**src/rtl/scan_decoder_if.sv**
```systemverilog
// Bundle of control inputs and decoded outputs shared by scan_decoder and its driver.
// All outputs are registered inside the decoder; the master side owns the controls.
interface scan_decoder_if #(
  parameter int WIDTH       = 16,
  parameter int DWELL_WIDTH = 8
);
  localparam int IDX_W = $clog2(WIDTH);

  logic                   enable;
  logic [1:0]             mode;
  logic [IDX_W-1:0]       sel;
  logic                   load;
  logic [DWELL_WIDTH-1:0] dwell;
  logic [WIDTH-1:0]       out;
  logic [IDX_W-1:0]       index;
  logic                   wrap;

  modport master (output enable, mode, sel, load, dwell, input out, index, wrap);
  modport slave  (input enable, mode, sel, load, dwell, output out, index, wrap);
endinterface

```
**src/rtl/scan_decoder.sv**
```systemverilog
// Registered WIDTH-line decoder: direct one-hot, thermometer fill, and up/down scanning
// with a programmable per-position dwell and a one-cycle wrap strobe.
module scan_decoder #(
  parameter int WIDTH       = 16,
  parameter int DWELL_WIDTH = 8
) (
  input  logic          clk,
  input  logic          reset,
  scan_decoder_if.slave bus
);
  localparam int IDX_W = $clog2(WIDTH);
  localparam logic [IDX_W:0]   WIDTH_L = (IDX_W + 1)'(WIDTH);
  localparam logic [IDX_W-1:0] MAX_IDX = IDX_W'(WIDTH - 1);
  localparam logic [1:0]       MODE_THERMO = 2'b01;

  logic [WIDTH-1:0]       out_q, out_d;
  logic [IDX_W-1:0]       index_q, index_d;
  logic                   wrap_q, wrap_d;
  logic [DWELL_WIDTH-1:0] dwell_cnt_q, dwell_cnt_d;
  logic [DWELL_WIDTH-1:0] dwell_reg_q, dwell_reg_d;
  logic [1:0]             mode_q, mode_d;
  logic                   mode_vld_q, mode_vld_d;
  logic                   sel_ok;
  logic                   mode_chg;
  logic                   blank;

  always_comb begin
    index_d     = index_q;
    dwell_cnt_d = dwell_cnt_q;
    dwell_reg_d = dwell_reg_q;
    mode_d      = mode_q;
    mode_vld_d  = mode_vld_q;
    wrap_d      = 1'b0;
    blank       = 1'b0;
    out_d       = '0;
    sel_ok      = ({1'b0, bus.sel} < WIDTH_L);
    // mode_vld_q keeps the first edge after reset from looking like a mode change
    mode_chg    = mode_vld_q && (bus.mode != mode_q);

    if (bus.enable) begin
      mode_d     = bus.mode;
      mode_vld_d = 1'b1;
      if (!bus.mode[1]) begin
        if (sel_ok) index_d = bus.sel;
        else        blank   = 1'b1;
        if (bus.load) begin
          dwell_reg_d = bus.dwell;
          dwell_cnt_d = bus.dwell;
        end else if (mode_chg) begin
          dwell_cnt_d = dwell_reg_q;
        end
      end else if (bus.load) begin
        index_d     = sel_ok ? bus.sel : MAX_IDX;
        dwell_reg_d = bus.dwell;
        dwell_cnt_d = bus.dwell;
      end else if (mode_chg) begin
        dwell_cnt_d = dwell_reg_q;
      end else if (dwell_cnt_q != '0) begin
        dwell_cnt_d = dwell_cnt_q - 1'b1;
      end else begin
        dwell_cnt_d = dwell_reg_q;
        if (!bus.mode[0]) begin
          if (index_q == MAX_IDX) begin
            index_d = '0;
            wrap_d  = 1'b1;
          end else begin
            index_d = index_q + 1'b1;
          end
        end else begin
          if (index_q == '0) begin
            index_d = MAX_IDX;
            wrap_d  = 1'b1;
          end else begin
            index_d = index_q - 1'b1;
          end
        end
      end

      // Decode the next index so out and index always agree in the same cycle
      if (!blank) begin
        for (int k = 0; k < WIDTH; k++) begin
          if (bus.mode == MODE_THERMO) out_d[k] = (IDX_W'(k) <= index_d);
          else                         out_d[k] = (IDX_W'(k) == index_d);
        end
      end
    end
  end

  always_ff @(posedge clk) begin
    if (reset) begin
      out_q       <= '0;
      index_q     <= '0;
      wrap_q      <= 1'b0;
      dwell_cnt_q <= '0;
      dwell_reg_q <= '0;
      mode_q      <= '0;
      mode_vld_q  <= 1'b0;
    end else begin
      out_q       <= out_d;
      index_q     <= index_d;
      wrap_q      <= wrap_d;
      dwell_cnt_q <= dwell_cnt_d;
      dwell_reg_q <= dwell_reg_d;
      mode_q      <= mode_d;
      mode_vld_q  <= mode_vld_d;
    end
  end

  assign bus.out   = out_q;
  assign bus.index = index_q;
  assign bus.wrap  = wrap_q;
endmodule

```
**src/flat_wrapper.sv**
```systemverilog
// flat-port wrapper written by rule: the top's interface ports become plain ports
module scan_decoder_flat 
#(
  parameter int WIDTH       = 16,
  parameter int DWELL_WIDTH = 8
)
  (clk, reset, bus_enable, bus_mode, bus_sel, bus_load, bus_dwell, bus_out, bus_index, bus_wrap);
  scan_decoder_if #(.WIDTH(WIDTH), .DWELL_WIDTH(DWELL_WIDTH)) bus_i ();
  input  logic clk;
  input  logic reset;
  input wire logic [$bits(bus_i.enable)-1:0] bus_enable;
  input wire logic [$bits(bus_i.mode)-1:0] bus_mode;
  input wire logic [$bits(bus_i.sel)-1:0] bus_sel;
  input wire logic [$bits(bus_i.load)-1:0] bus_load;
  input wire logic [$bits(bus_i.dwell)-1:0] bus_dwell;
  output wire logic [$bits(bus_i.out)-1:0] bus_out;
  output wire logic [$bits(bus_i.index)-1:0] bus_index;
  output wire logic [$bits(bus_i.wrap)-1:0] bus_wrap;
  assign bus_i.enable = bus_enable;
  assign bus_i.mode = bus_mode;
  assign bus_i.sel = bus_sel;
  assign bus_i.load = bus_load;
  assign bus_i.dwell = bus_dwell;
  assign bus_out = bus_i.out;
  assign bus_index = bus_i.index;
  assign bus_wrap = bus_i.wrap;
  scan_decoder #(.WIDTH(WIDTH), .DWELL_WIDTH(DWELL_WIDTH)) u_core (.clk(clk), .reset(reset), .bus(bus_i));
endmodule
```
**config.mk**
```make
export PLATFORM = asap7
export DESIGN_NAME = scan_decoder_flat
export DESIGN_NICKNAME = d
export VERILOG_FILES = /design/src/rtl/scan_decoder_if.sv /design/src/rtl/scan_decoder.sv /design/src/flat_wrapper.sv
export SDC_FILE = /design/constraint.sdc
export NUM_CORES = 1
export LEC_CHECK = 0
export BUFFER_PORTS_ARGS = -buffer_cell BUFx2_ASAP7_75t_R
export CAP_MARGIN = 20
export CORE_UTILIZATION = 40
export CORNER = BC
export CTS_CLUSTER_DIAMETER = 15
export DETAILED_ROUTE_END_ITERATION = 12
export PLACE_DENSITY = 0.6
export SYNTH_ARGS = -nofsm -noshare
export SYNTH_HDL_FRONTEND = slang
export SYNTH_SLANG_ARGS = --single-unit
```
**constraint.sdc**
```tcl
# times in ps, capacitances in fF
create_clock -name clk -period 275 [get_ports clk]
set_input_delay 55 -clock clk [delete_from_list [all_inputs] [get_ports clk]]
set_output_delay 55 -clock clk [all_outputs]
set_load 2 [all_outputs]
```
== Word level (Yosys, flattened, before mapping) ==
Cells that the tools add are included.

* Flip-flop bits (word level): 40
* Latch bits: 0
* RAM bits: 0
* Memory bits (read-only): 0
* Output and inout port bits: 21
* Word-level logic and storage cells: 87
* Memories kept: 0

* $add $sub $neg: 3
* $mul: 0
* Div/mod/pow operators: 0
* $lt $le $gt $ge: 15
* Equality and inequality tests: 18
* Shift operators: 0
* Mux-type cells: 33
* Bitwise operators: 2
* Reductions and logical operators: 9

{| class="wikitable"
|+ Operators with widths
! kind !! count
|-
| $mux W8 || 6
|-
| $eq A4 B4 Y1 const A || 8
|-
| $le A4 B4 Y1 const A || 8
|-
| $mux W4 || 8
|-
| $mux W1 || 19
|-
| $eq A3 B4 Y1 const A || 4
|-
| $le A3 B4 Y1 const A || 4
|-
| $eq A2 B4 Y1 const A || 2
|-
| $le A2 B4 Y1 const A || 2
|-
| $logic_not A4 Y1 || 2
|-
| $reduce_bool A8 Y1 || 1
|-
| $sub A8 B1 Y8 const B || 1
|-
| $reduce_or A6 Y1 || 1
|-
| $add A4 B1 Y4 const B || 1
|-
| $eq A1 B4 Y1 const A || 1
|-
| $eq A4 B4 Y1 const B || 1
|-
| $le A1 B4 Y1 const A || 1
|-
| $reduce_and A2 Y1 || 2
|-
| $sub A4 B1 Y4 const B || 1
|-
| $reduce_bool A3 Y1 || 1
|-
| $eq A2 B1 Y1 const B || 1
|-
| $ne A2 B2 Y1 || 1
|-
| $not A1 Y1 || 2
|-
| $reduce_or A2 Y1 || 1
|-
| $logic_and A1 B1 Y1 || 1
|}

== Longest topological paths before layout ==
Gate-level depths: netlist of the first run.

* Word-level depth: 10
* Gate-level depth with buffers: 9

== Least setup slack after synthesis of the first run ==
No wires, ideal clock.

* Kind: input to register
* From: input bus_mode[1]
* To: register u_core.out_q[10] (netlist: u_core.bus.out[10])
* Library setup time: 10.1 ps
* Arrival: 229.4 ps
* Required time: 264.9 ps
* Setup slack: 35.6 ps
* Cell stages on the path: 8
* Path through: BUFx6f -> XOR2x1 -> AO21x2 -> BUFx6f -> AND5x2 -> AOI221x1 -> AO21x1 -> OA211x2

* Word-level cells in the longest chain between the ends: 8
* Elaborated cells between the ends (all ways): 10

{| class="wikitable"
|+ Ends and longest elaborated chain
! item !! line !! text
|-
| start, declared || flat_wrapper.sv:12 || <nowiki>input wire logic [$bits(bus_i.mode)-1:0] bus_mode;</nowiki>
|-
| $ne A2 B2 Y1 || scan_decoder.sv:38 || <nowiki>mode_chg = mode_vld_q && (bus.mode != mode_q);</nowiki>
|-
| $logic_and A1 B1 Y1 || scan_decoder.sv:38 ||
|-
| $mux W4 || scan_decoder.sv:56 || <nowiki>end else if (mode_chg) begin</nowiki>
|-
| $mux W4 || scan_decoder.sv:52 || <nowiki>end else if (bus.load) begin</nowiki>
|-
| $mux W4 || scan_decoder.sv:43 || <nowiki>if (!bus.mode[1]) begin</nowiki>
|-
| $mux W4 || scan_decoder.sv:40 || <nowiki>if (bus.enable) begin</nowiki>
|-
| $le A4 B4 Y1 / $eq A4 B4 Y1 (equally long branches) || scan_decoder.sv:82, scan_decoder.sv:83 ||
|-
| $mux W1 (*) || scan_decoder.sv:82 || <nowiki>if (bus.mode == MODE_THERMO) out_d[k] = (IDX_W'(k) <= index_d);</nowiki>
|-
| end signal, assigned || scan_decoder.sv:99 || <nowiki>out_q <= out_d;</nowiki>
|-
| end, declared || scan_decoder.sv:16 || <nowiki>logic [WIDTH-1:0] out_q, out_d;</nowiki>
|}

Every way passes the cells marked *; elsewhere a longest branch is shown, timed or not. The select of a mux whose other input is x is not followed.
A chain may end at the register's enable or synchronous reset.

== Worst setup path after layout of the first run ==
* From: register u_core.dwell_cnt_q[0]
* To: register u_core.out_q[3] (netlist: u_core.bus.out[3])

* Word-level cells in the longest chain between the ends: 8
* Elaborated cells between the ends (all ways): 9

{| class="wikitable"
|+ Ends and longest elaborated chain
! item !! line !! text
|-
| start, declared || scan_decoder.sv:19 || <nowiki>logic [DWELL_WIDTH-1:0] dwell_cnt_q, dwell_cnt_d;</nowiki>
|-
| start signal, assigned || scan_decoder.sv:102 || <nowiki>dwell_cnt_q <= dwell_cnt_d;</nowiki>
|-
| $reduce_bool A8 Y1 (*) || scan_decoder.sv:58 || <nowiki>end else if (dwell_cnt_q != '0) begin</nowiki>
|-
| $mux W4 (*) || scan_decoder.sv:58 ||
|-
| $mux W4 (*) || scan_decoder.sv:56 ||
|-
| $mux W4 (*) || scan_decoder.sv:52 ||
|-
| $mux W4 (*) || scan_decoder.sv:43 ||
|-
| $mux W4 (*) || scan_decoder.sv:40 ||
|-
| $le A2 B4 Y1 / $eq A2 B4 Y1 (equally long branches) || scan_decoder.sv:82, scan_decoder.sv:83 ||
|-
| $mux W1 (*) || scan_decoder.sv:82 ||
|}

Marks and branches as above.

==> results of run 1 <==
-- sequential cells by signal (all words and copies together), names as in the netlist --
register / cells
u_core.bus.out: 16
u_core.dwell_cnt_q: 8
u_core.dwell_reg_q: 8
u_core.bus.index: 4
u_core.mode_q: 2
u_core.bus.wrap: 1
u_core.mode_vld_q: 1
-- placed cells by master (no fill, tap or decap), types with 2 or more instances in the layout --
| cell | n |
|---|---|
| AND3x1 | 18 |
| AO221x1 | 4 |
| DFFHQNx1 | 40 |
| AOI21x1 | 4 |
| AND5x1 | 9 |
| AND4x1 | 5 |
| INVx1 | 30 |
| OAI21x1 | 4 |
| BUFx2 | 43 |
| XOR2x2 | 6 |
| OR5x1 | 2 |
| OA211x2 | 25 |
| OR4x1 | 3 |
| NAND3x1 | 2 |
| OR3x1 | 10 |
| OAI22x1 | 5 |
| BUFx3 | 8 |
| XNOR2x2 | 2 |
| NAND2x1 | 29 |
| BUFx12 | 2 |
| AOI221x1 | 2 |
| OA21x2 | 9 |
| AND2x2 | 8 |
| AO32x1 | 2 |
| AO21x1 | 19 |
-- worst min-delay path by stage --
stage | from | to | slack (ps) | cells after the start
after floorplan | u_core.mode_vld_q$_SDFFE_PP0P_ | u_core.mode_vld_q$_SDFFE_PP0P_ | 38 | 1
after global routing | reset | u_core.mode_vld_q$_SDFFE_PP0P_ | 22 | 2
final | reset | u_core.mode_vld_q$_SDFFE_PP0P_ | 24 | 2
after CTS | reset | u_core.mode_vld_q$_SDFFE_PP0P_ | 23 | 2
after detailed placement | u_core.mode_vld_q$_SDFFE_PP0P_ | u_core.mode_vld_q$_SDFFE_PP0P_ | 39 | 1
after global placement | u_core.mode_vld_q$_SDFFE_PP0P_ | u_core.mode_vld_q$_SDFFE_PP0P_ | 39 | 1
-- critical path: stages, from the launching register on --
cell	delay [ps]
DFFHQNx1	55
AND4x1	40
AND2x4	24
AND5x1	31
OR5x1	33
AND5x1	34
AO21x1	13
-- area by class of cell --
| class | instances | area [um2] | share of cell area (%) |
|---|---|---|---|
| Timing Repair Buffer | 47 | 3.62 | 9.44 |
| Tap cell | 66 | 1.92 | 5.02 |
| Inverter | 30 | 1.31 | 3.43 |
| Sequential cell | 40 | 11.7 | 30.5 |
| Multi-Input combinational cell | 175 | 18.8 | 49.2 |
| Clock buffer | 8 | 0.948 | 2.47 |
-- cells by family after synthesis --
| logic type | Yosys count | share of synthesized area, % |
|---|---|---|
| AO/OA/AOI/OAI | 76 | 26.0 |
| XOR/XNOR | 9 | 4.37 |
| buffers and inverters | 48 | 8.49 |
| flip-flops | 40 | 35.0 |
| AND/OR/NAND/NOR | 90 | 26.2 |
-- power breakdown --
group | switching (uW) | internal [uW]
registers | 13.8 | 233
clock network | 75.8 | 82.6
logic | 75.4 | 70.4
total | 165 | 386
-- synthesized netlist by cell type, drive strengths merged (3+ instances only) --
master / count
DFFHQN: 40
INV: 30
NAND2: 29
OA211: 25
AO21: 20
AND3: 18
BUF: 18
AND5: 10
OR3: 10
AND2: 9
OA21: 9
XOR2: 7
AND4: 5
OAI22: 5
AO221: 4
AOI21: 4
OAI21: 4
OR4: 3
-- through the flow --
step | hold WS, ps | utilization [%] | cell area, um2
2_1_floorplan | 37.5 | - | 33.3
3_3_place_gp | 39.1 | 46.2 | 37.4
3_5_place_dp | 39.2 | 46.2 | 37.4
4_1_cts | 22.8 | 47.4 | 38.3
5_1_grt | 22.1 | 47.4 | 38.3
6_report | 23.6 | 47.4 | 38.3
-- layer usage --
| metal | vias up | wire length [um] | track usage (%) | part of all wire, % |
|---|---|---|---|---|
| M7 | - | 0 | 0 | 0 |
| M6 | 0 | 0 | 0 | 0 |
| M5 | 0 | 14 | 1.56 | 2.2 |
| M4 | 19 | 57 | 2.19 | 9.0 |
| M3 | 125 | 297 | 12.1 | 47 |
| M2 | 1285 | 265 | 14.9 | 42 |
| M1 | 1016 | - | - | - |
==> qor.txt, run 1 <==
Num ports: 39
CTS max path bufs: 2
Setup TNS: 0 ps
Slew @ Worst Pin: 104 ps
Clock Skew: 4.89 ps
Final WS setup: 32.2 ps
Drt first pass iters: 3
Final wirelength: 635 um
DRT iter0 DRCs: 97
Peak VDD IR: 3.19 mV
Seq cells post-synth: 40
# DRC: 0
First-pass GRT wire length: 1020 um
Synth area leaders: DFFHQNx1, OA211x2, NAND2x1, AO21x1, AND3x1
GPL Wtd Cong: 0.526
Layout cell share with drive strength beyond 1: 36.3%
Critical path endpoint: u_core.bus.out[3]$_SDFF_PP0_
Crit path capture type: register
Syn Inst Count: 263
Slew margin rel.: 67.4%
# Max-Cap Violations: 0
Total Nets Final: 317
Syn Area/Cell: 0.127 um2
Number of diodes: 0
Critical path launch point type: register
R2R Path End: u_core.bus.out[3]$_SDFF_PP0_
Postcts setup bufs: 0
Hold Vio Cnt, Final: 0
Core area: 80.8 um2
Antenna-violating nets left: 0
Dpl cells: 358
Final period util: 88.3%
Synth Flop Type: DFFHQNx1
Skew-Pair Late Insertion Delay: 41 ps
Flop2flop setup slack: 32 ps
Fmax: 4120 MHz
Fillers: 439
Worst r2r path cells: 6
Fin crit period: 243 ps
CTS clk-pin slew, worst paths: 29 ps
Slew Viols, Final: 0
Post-Syn Area: 33.3 um2
Total CTS buffers: 5
CTS Hold Bufs: 0
DIE AREA: 124 um2
# rows: 33
Outcome: finished clean
Layout area overhead: 14.9%
Yosys top cell by area: DFFHQNx1
Asr flop ratio synth: 0%
Wire per inst: 1.73 um
CTS resizes: 0
CTS tree: done
Largest net degree at the start of global routing: 20
Critical Path Fanout Max: 10
Die height: 11.1 um
Filler-free cell count of the finished design: 366
Pre-CTS setup slack: 14.5 ps
Via count: 2,445
Clock root cell: BUFx2
Critical path startpoint: u_core.dwell_cnt_q[0]$_SDFFE_PP0P_
Total power: 551 uW
Worst hold path type: input port to register
WS Path Type: register to register
Via/cell ratio: 6.68
Synth unique cells: 33
Worst reg2reg startpoint: u_core.dwell_cnt_q[0]$_SDFFE_PP0P_
Die X: 11.1 um
DP Wirelength: 464 um
Critical path arrival: 274 ps
Register area share after synthesis: 35.0%
Vias in the first global route: 2,207
CP Data Required Time: 306 ps
H-tree Lvls: 2
Syn Nets: 281
Lkg Pwr: 0.0233 uW
Number of port buffers: 38
Final setup violation count: 0
Top cell type's share of synthesized area: 35.0%
Gr usage total: 6.33%
Unrepaired setup endpoints after global routing: false
Initial Util: 41.2%
Clock sink total: 40
Synth warn: 1
Pwr dens: 14,400 nW/um2
Grt total ovfl: 0
(Power assumes the default switching activity.)
==> run 2: changes to the inputs <==
- CORE_UTILIZATION: 40 -> 30
- PLACE_DENSITY: 0.6 -> 0.5
- RECOVER_POWER: not set -> 100
- clock period: 275 -> 220 ps (I/O delays scaled with it)
==> qor.txt, run 2 (synthesized netlist as in run 1, its figures left out) <==
Outcome: finished clean
Critical path launch point type: register
Hold depth: 2
Largest net degree at the start of global routing: 20
DP Wirelength: 542 um
Post-placement cell area: 41.1 um2
# DRC: 0
Fmax: 4710 MHz
H-tree Lvls: 2
Total CTS buffers: 5
Via/cell ratio: 6.36
Pwr dens: 16,400 nW/um2
DRT iter0 DRCs: 70
Commonest cells after routing, fill and taps aside: BUFx2, DFFHQNx1, BUFx3, INVx1, NAND2x1
Wire per inst: 1.69 um
Clock sink total: 40
Antenna-violating nets left: 0
Setup TNS: 0 ps
DIE AREA: 157 um2
Most common cell after layout, fill and taps aside: BUFx2
Lkg Pwr: 0.0266 uW
Peak VDD IR: 4.50 mV
Worst hold path type: input port to register
# rows: 38
CTS Hold Bufs: 0
Max FFs per register: 16
Pre-CTS setup slack: -13.9 ps
GPL Wtd Cong: 0.533
Layout area overhead: 26.3%
Total power: 689 uW
Drt first pass iters: 3
CTS clk-pin slew, worst paths: 28 ps
R2R Path End: u_core.bus.out[14]$_SDFF_PP0_
Final setup violation count: 0
Num ports: 39
Total Nets Final: 355
Initial Util: 31.0%
Hold Vio Cnt, Final: 0
CP Data Required Time: 252 ps
Crit path capture type: register
Final period util: 96.5%
Grt total ovfl: 0
Number of diodes: 0
Flop2flop setup slack: 8 ps
Clock Skew: 3.83 ps
Layout cell share with drive strength beyond 1: 45.3%
Die X: 12.5 um
Final wirelength: 698 um
Unrepaired setup endpoints after global routing: false
Final WS setup: 7.71 ps
Number of port buffers: 38
CTS tree: done
Skew-Pair Late Insertion Delay: 40 ps
Gr usage total: 5.45%
Critical path arrival: 244 ps
Critical Path Fanout Max: 8
Vias in the first global route: 2,430
Design area: 42.1 um2
Fin crit period: 212 ps
Slew @ Worst Pin: 77.6 ps
First-pass GRT wire length: 1150 um
Slew margin rel.: 75.8%
Worst r2r path cells: 7
CTS max path bufs: 2
HP Start: reset
Die height: 12.5 um
Worst reg2reg startpoint: u_core.mode_q[1]$_SDFFE_PP0P_
Worst hold path endpoint: u_core.mode_vld_q$_SDFFE_PP0P_
Slew Viols, Final: 0
Via count: 2,635
Post-layout util: 39.2%
Clock root cell: BUFx2
Core area: 107 um2
# Max-Cap Violations: 0
WS Path Type: register to register
[run 2: worst max-delay path by stage]
stage / start / to / slack (ps)
6_report: u_core.mode_q[1]$_SDFFE_PP0P_ / u_core.bus.out[14]$_SDFF_PP0_ / 8
5_1_grt: u_core.mode_q[0]$_SDFFE_PP0P_ / u_core.bus.out[3]$_SDFF_PP0_ / 0.1
4_1_cts: u_core.mode_q[0]$_SDFFE_PP0P_ / u_core.bus.out[3]$_SDFF_PP0_ / 1
3_5_place_dp: bus_mode[0] / u_core.bus.out[3]$_SDFF_PP0_ / -14
3_3_place_gp: bus_mode[0] / u_core.bus.out[14]$_SDFF_PP0_ / -12
2_1_floorplan: bus_mode[1] / u_core.bus.out[3]$_SDFF_PP0_ / -2
[run 2: power by group]
part           internal, uW  switching, uW  total (uW)
logic                   116            108         224
registers               292           10.5         302
clock network          69.9           92.8         163
total                   477            212         689
[run 2: stage by stage]
| stage | std cells | hold slack (ps) |
|---|---|---|
| CTS | 413 | 13.0 |
| finish | 414 | 13.4 |
| detailed placement | 405 | 39.3 |
| floorplan | 263 | 37.5 |
| global route | 414 | 11.2 |
| global placement | 405 | 39.6 |
[run 2: critical path, cell delays in order (launching register included)]
cell and delay, ps:
DFFHQNx1 46, XOR2x1 23, AO21x2 28, BUFx3 20, NAND3x1 11, AO221x2 28
AND3x2 25, OA211x2 20
[run 2: final cells by class]
cell class                      count  area [um2]
Inverter                           30        1.31
Multi-Input combinational cell    175        19.1
Clock buffer                        7       0.671
Clock inverter                      1      0.0729
Tap cell                           76        2.22
Timing Repair Buffer               85        7.09
Fill cell                         555        65.4
Sequential cell                    40        11.7
[run 2: repair_timing]
item / 4_1_cts / 5_1_grt
gates resized for setup: 0 / 4
setup endpoints to repair: 0 / 9
setup buffers: 0 / 1
[run 2: metal layers]
metal  wire [um]  GRT usage (%)
M2           322           13.4
M3           310           9.95
M4            50           1.98
M5            15           1.36
M6             0              0
M7             0              0
==> run 3: changes to the inputs <==
- BUFFER_PORTS_ARGS: -buffer_cell BUFx2_ASAP7_75t_R -> -buffer_cell BUFx3_ASAP7_75t_R
- CORE_UTILIZATION: 30 -> 45
- PLACE_DENSITY: 0.5 -> 0.68
==> qor.txt, run 3 (synthesized netlist as in run 1, its figures left out) <==
Outcome: finished clean
GPL Wtd Cong: 0.528
Critical Path Slowest Stage Cell: DFFHQNx1
Unrepaired setup endpoints after global routing: false
Slew @ Worst Pin: 79.7 ps
Comb power frac: 31.5%
Pint: 508 uW
Critical Path Fanout Max: 10
Num ports: 39
GR peak layer: M2
# rows: 31
Filler-free cell count of the finished design: 401
CTS max path bufs: 2
Critical path launch point type: register
# Max-Cap Violations: 0
CTS tree: done
P_sw: 215 uW
Clock Skew: 4.56 ps
Fin crit period: 214 ps
Critical path arrival: 246 ps
Worst reg2reg startpoint: u_core.dwell_cnt_q[7]$_SDFFE_PP0P_
DRT iter0 DRCs: 68
Layout cell share with drive strength beyond 1: 45.4%
Total CTS buffers: 5
Slew Viols, Final: 0
M3 Use GR: 14.6%
WS Path Type: register to register
Core area: 71.4 um2
Commonest cells after routing, fill and taps aside: BUFx3, DFFHQNx1, BUFx2, INVx1, NAND2x1
Layout area overhead: 26.8%
Skew-Pair Late Insertion Delay: 40 ps
Dpl cells: 391
Grt total ovfl: 0
H-tree Lvls: 2
CTS Hold Bufs: 0
Total Nets Final: 356
Setup TNS: 0 ps
DP Wirelength: 503 um
Vias in the first global route: 2,404
Gr usage total: 7.09%
# DRC: 0
Net Sw Frac: 29.8%
Final WS setup: 5.85 ps
CTS clk-pin slew, worst paths: 30 ps
Grt M2 use: 15.1%
Most common cell after layout, fill and taps aside: BUFx3
HP Start: reset
R2R Path End: u_core.bus.out[14]$_SDFF_PP0_
Via/cell ratio: 6.54
Fmax: 4670 MHz
DIE AREA: 112 um2
Number of diodes: 0
Clock sink total: 40
Via count: 2,623
Die height: 10.6 um
Wire per inst: 1.59 um
Flop2flop setup slack: 6 ps
Clock group share of total power: 26.6%
Post-placement cell area: 41.3 um2
Final setup violation count: 0
Number of port buffers: 38
Pwr dens: 17,100 nW/um2
Worst r2r path cells: 6
Clock root cell: BUFx2
Final wirelength: 638 um
Worst hold path endpoint: u_core.mode_vld_q$_SDFFE_PP0P_
Largest net degree at the start of global routing: 20
Final period util: 97.3%
Hold depth: 2
CP Data Required Time: 252 ps
CP cell instances: AND4x1, AND2x4, AND5x2, AO221x2, AND3x1, OA211x2
Antenna-violating nets left: 0
Drt first pass iters: 4
Worst hold path type: input port to register
Design area: 42.3 um2
Largest stage delay on the critical path: 45 ps
Die X: 10.6 um
Initial Util: 46.7%
Peak VDD IR: 6.01 mV
Hold Vio Cnt, Final: 0
Slew margin rel.: 75.1%
Seq pwr share: 41.8%
Crit path capture type: register
Pre-CTS setup slack: -11.2 ps
Max FFs per register: 16
First-pass GRT wire length: 1030 um
M4 Use GR: 2.94%
Lkg Pwr: 0.0275 uW
run 3: final cells by class:
type	instances	area, um2
Clock buffer	7	0.831
Sequential cell	40	11.7
Multi-Input combinational cell	175	19.1
Timing Repair Buffer	86	7.46
Fill cell	403	29.1
Inverter	30	1.31
Tap cell	62	1.81
Clock inverter	1	0.102
run 3: worst max path at each step:
| stage | start | to | slack [ps] | cells past startpoint |
|---|---|---|---|---|
| floorplan | bus_mode[1] | u_core.bus.out[3]$_SDFF_PP0_ | -2 | 8 |
| global placement | bus_mode[1] | u_core.bus.out[5]$_SDFF_PP0_ | -10 | 7 |
| detailed placement | bus_mode[0] | u_core.bus.out[10]$_SDFF_PP0_ | -11 | 9 |
| CTS | u_core.dwell_cnt_q[4]$_SDFFE_PP0P_ | u_core.bus.out[14]$_SDFF_PP0_ | 4 | 6 |
| global route | u_core.mode_q[1]$_SDFFE_PP0P_ | u_core.bus.out[14]$_SDFF_PP0_ | 2 | 7 |
| finish | u_core.dwell_cnt_q[7]$_SDFFE_PP0P_ | u_core.bus.out[14]$_SDFF_PP0_ | 6 | 6 |
run 3: per-stage QoR:
stage	hold WS, ps	total power [uW]	utilization [%]
floorplan	37.5	475	-
global placement	39.5	540	57.9
detailed placement	39.8	541	57.9
CTS	9.68	726	59.2
global route	7.81	743	59.2
finish	10.5	723	59.2
run 3: what timing repair did:
item,in CTS,in global routing
setup buffers,0,2
resized for setup,0,4
setup endpoints to repair,0,8
run 3: per-layer routing:
metal / routed length (um) / share of wire [%]
M2: 250 / 39
M3: 312 / 49
M4: 61 / 9.6
M5: 15 / 2.4
M6: 0 / 0
M7: 0 / 0
run 3: power groups by stage:
stage          logic [uW]  registers, uW  clock network [uW]
2_1_floorplan         159            316                   0
3_3_place_gp          227            313                   0
3_5_place_dp          228            313                   0
4_1_cts               228            303                 195
5_1_grt               237            304                 202
6_report              228            302                 193
run 3: critical path, delay by kind of cell, from the launching register on:
kind / cells / cell delay [ps]
AND/OR/NAND/NOR: 4 / 113
AO/OA/AOI/OAI: 2 / 46
flip-flops: 1 / 45
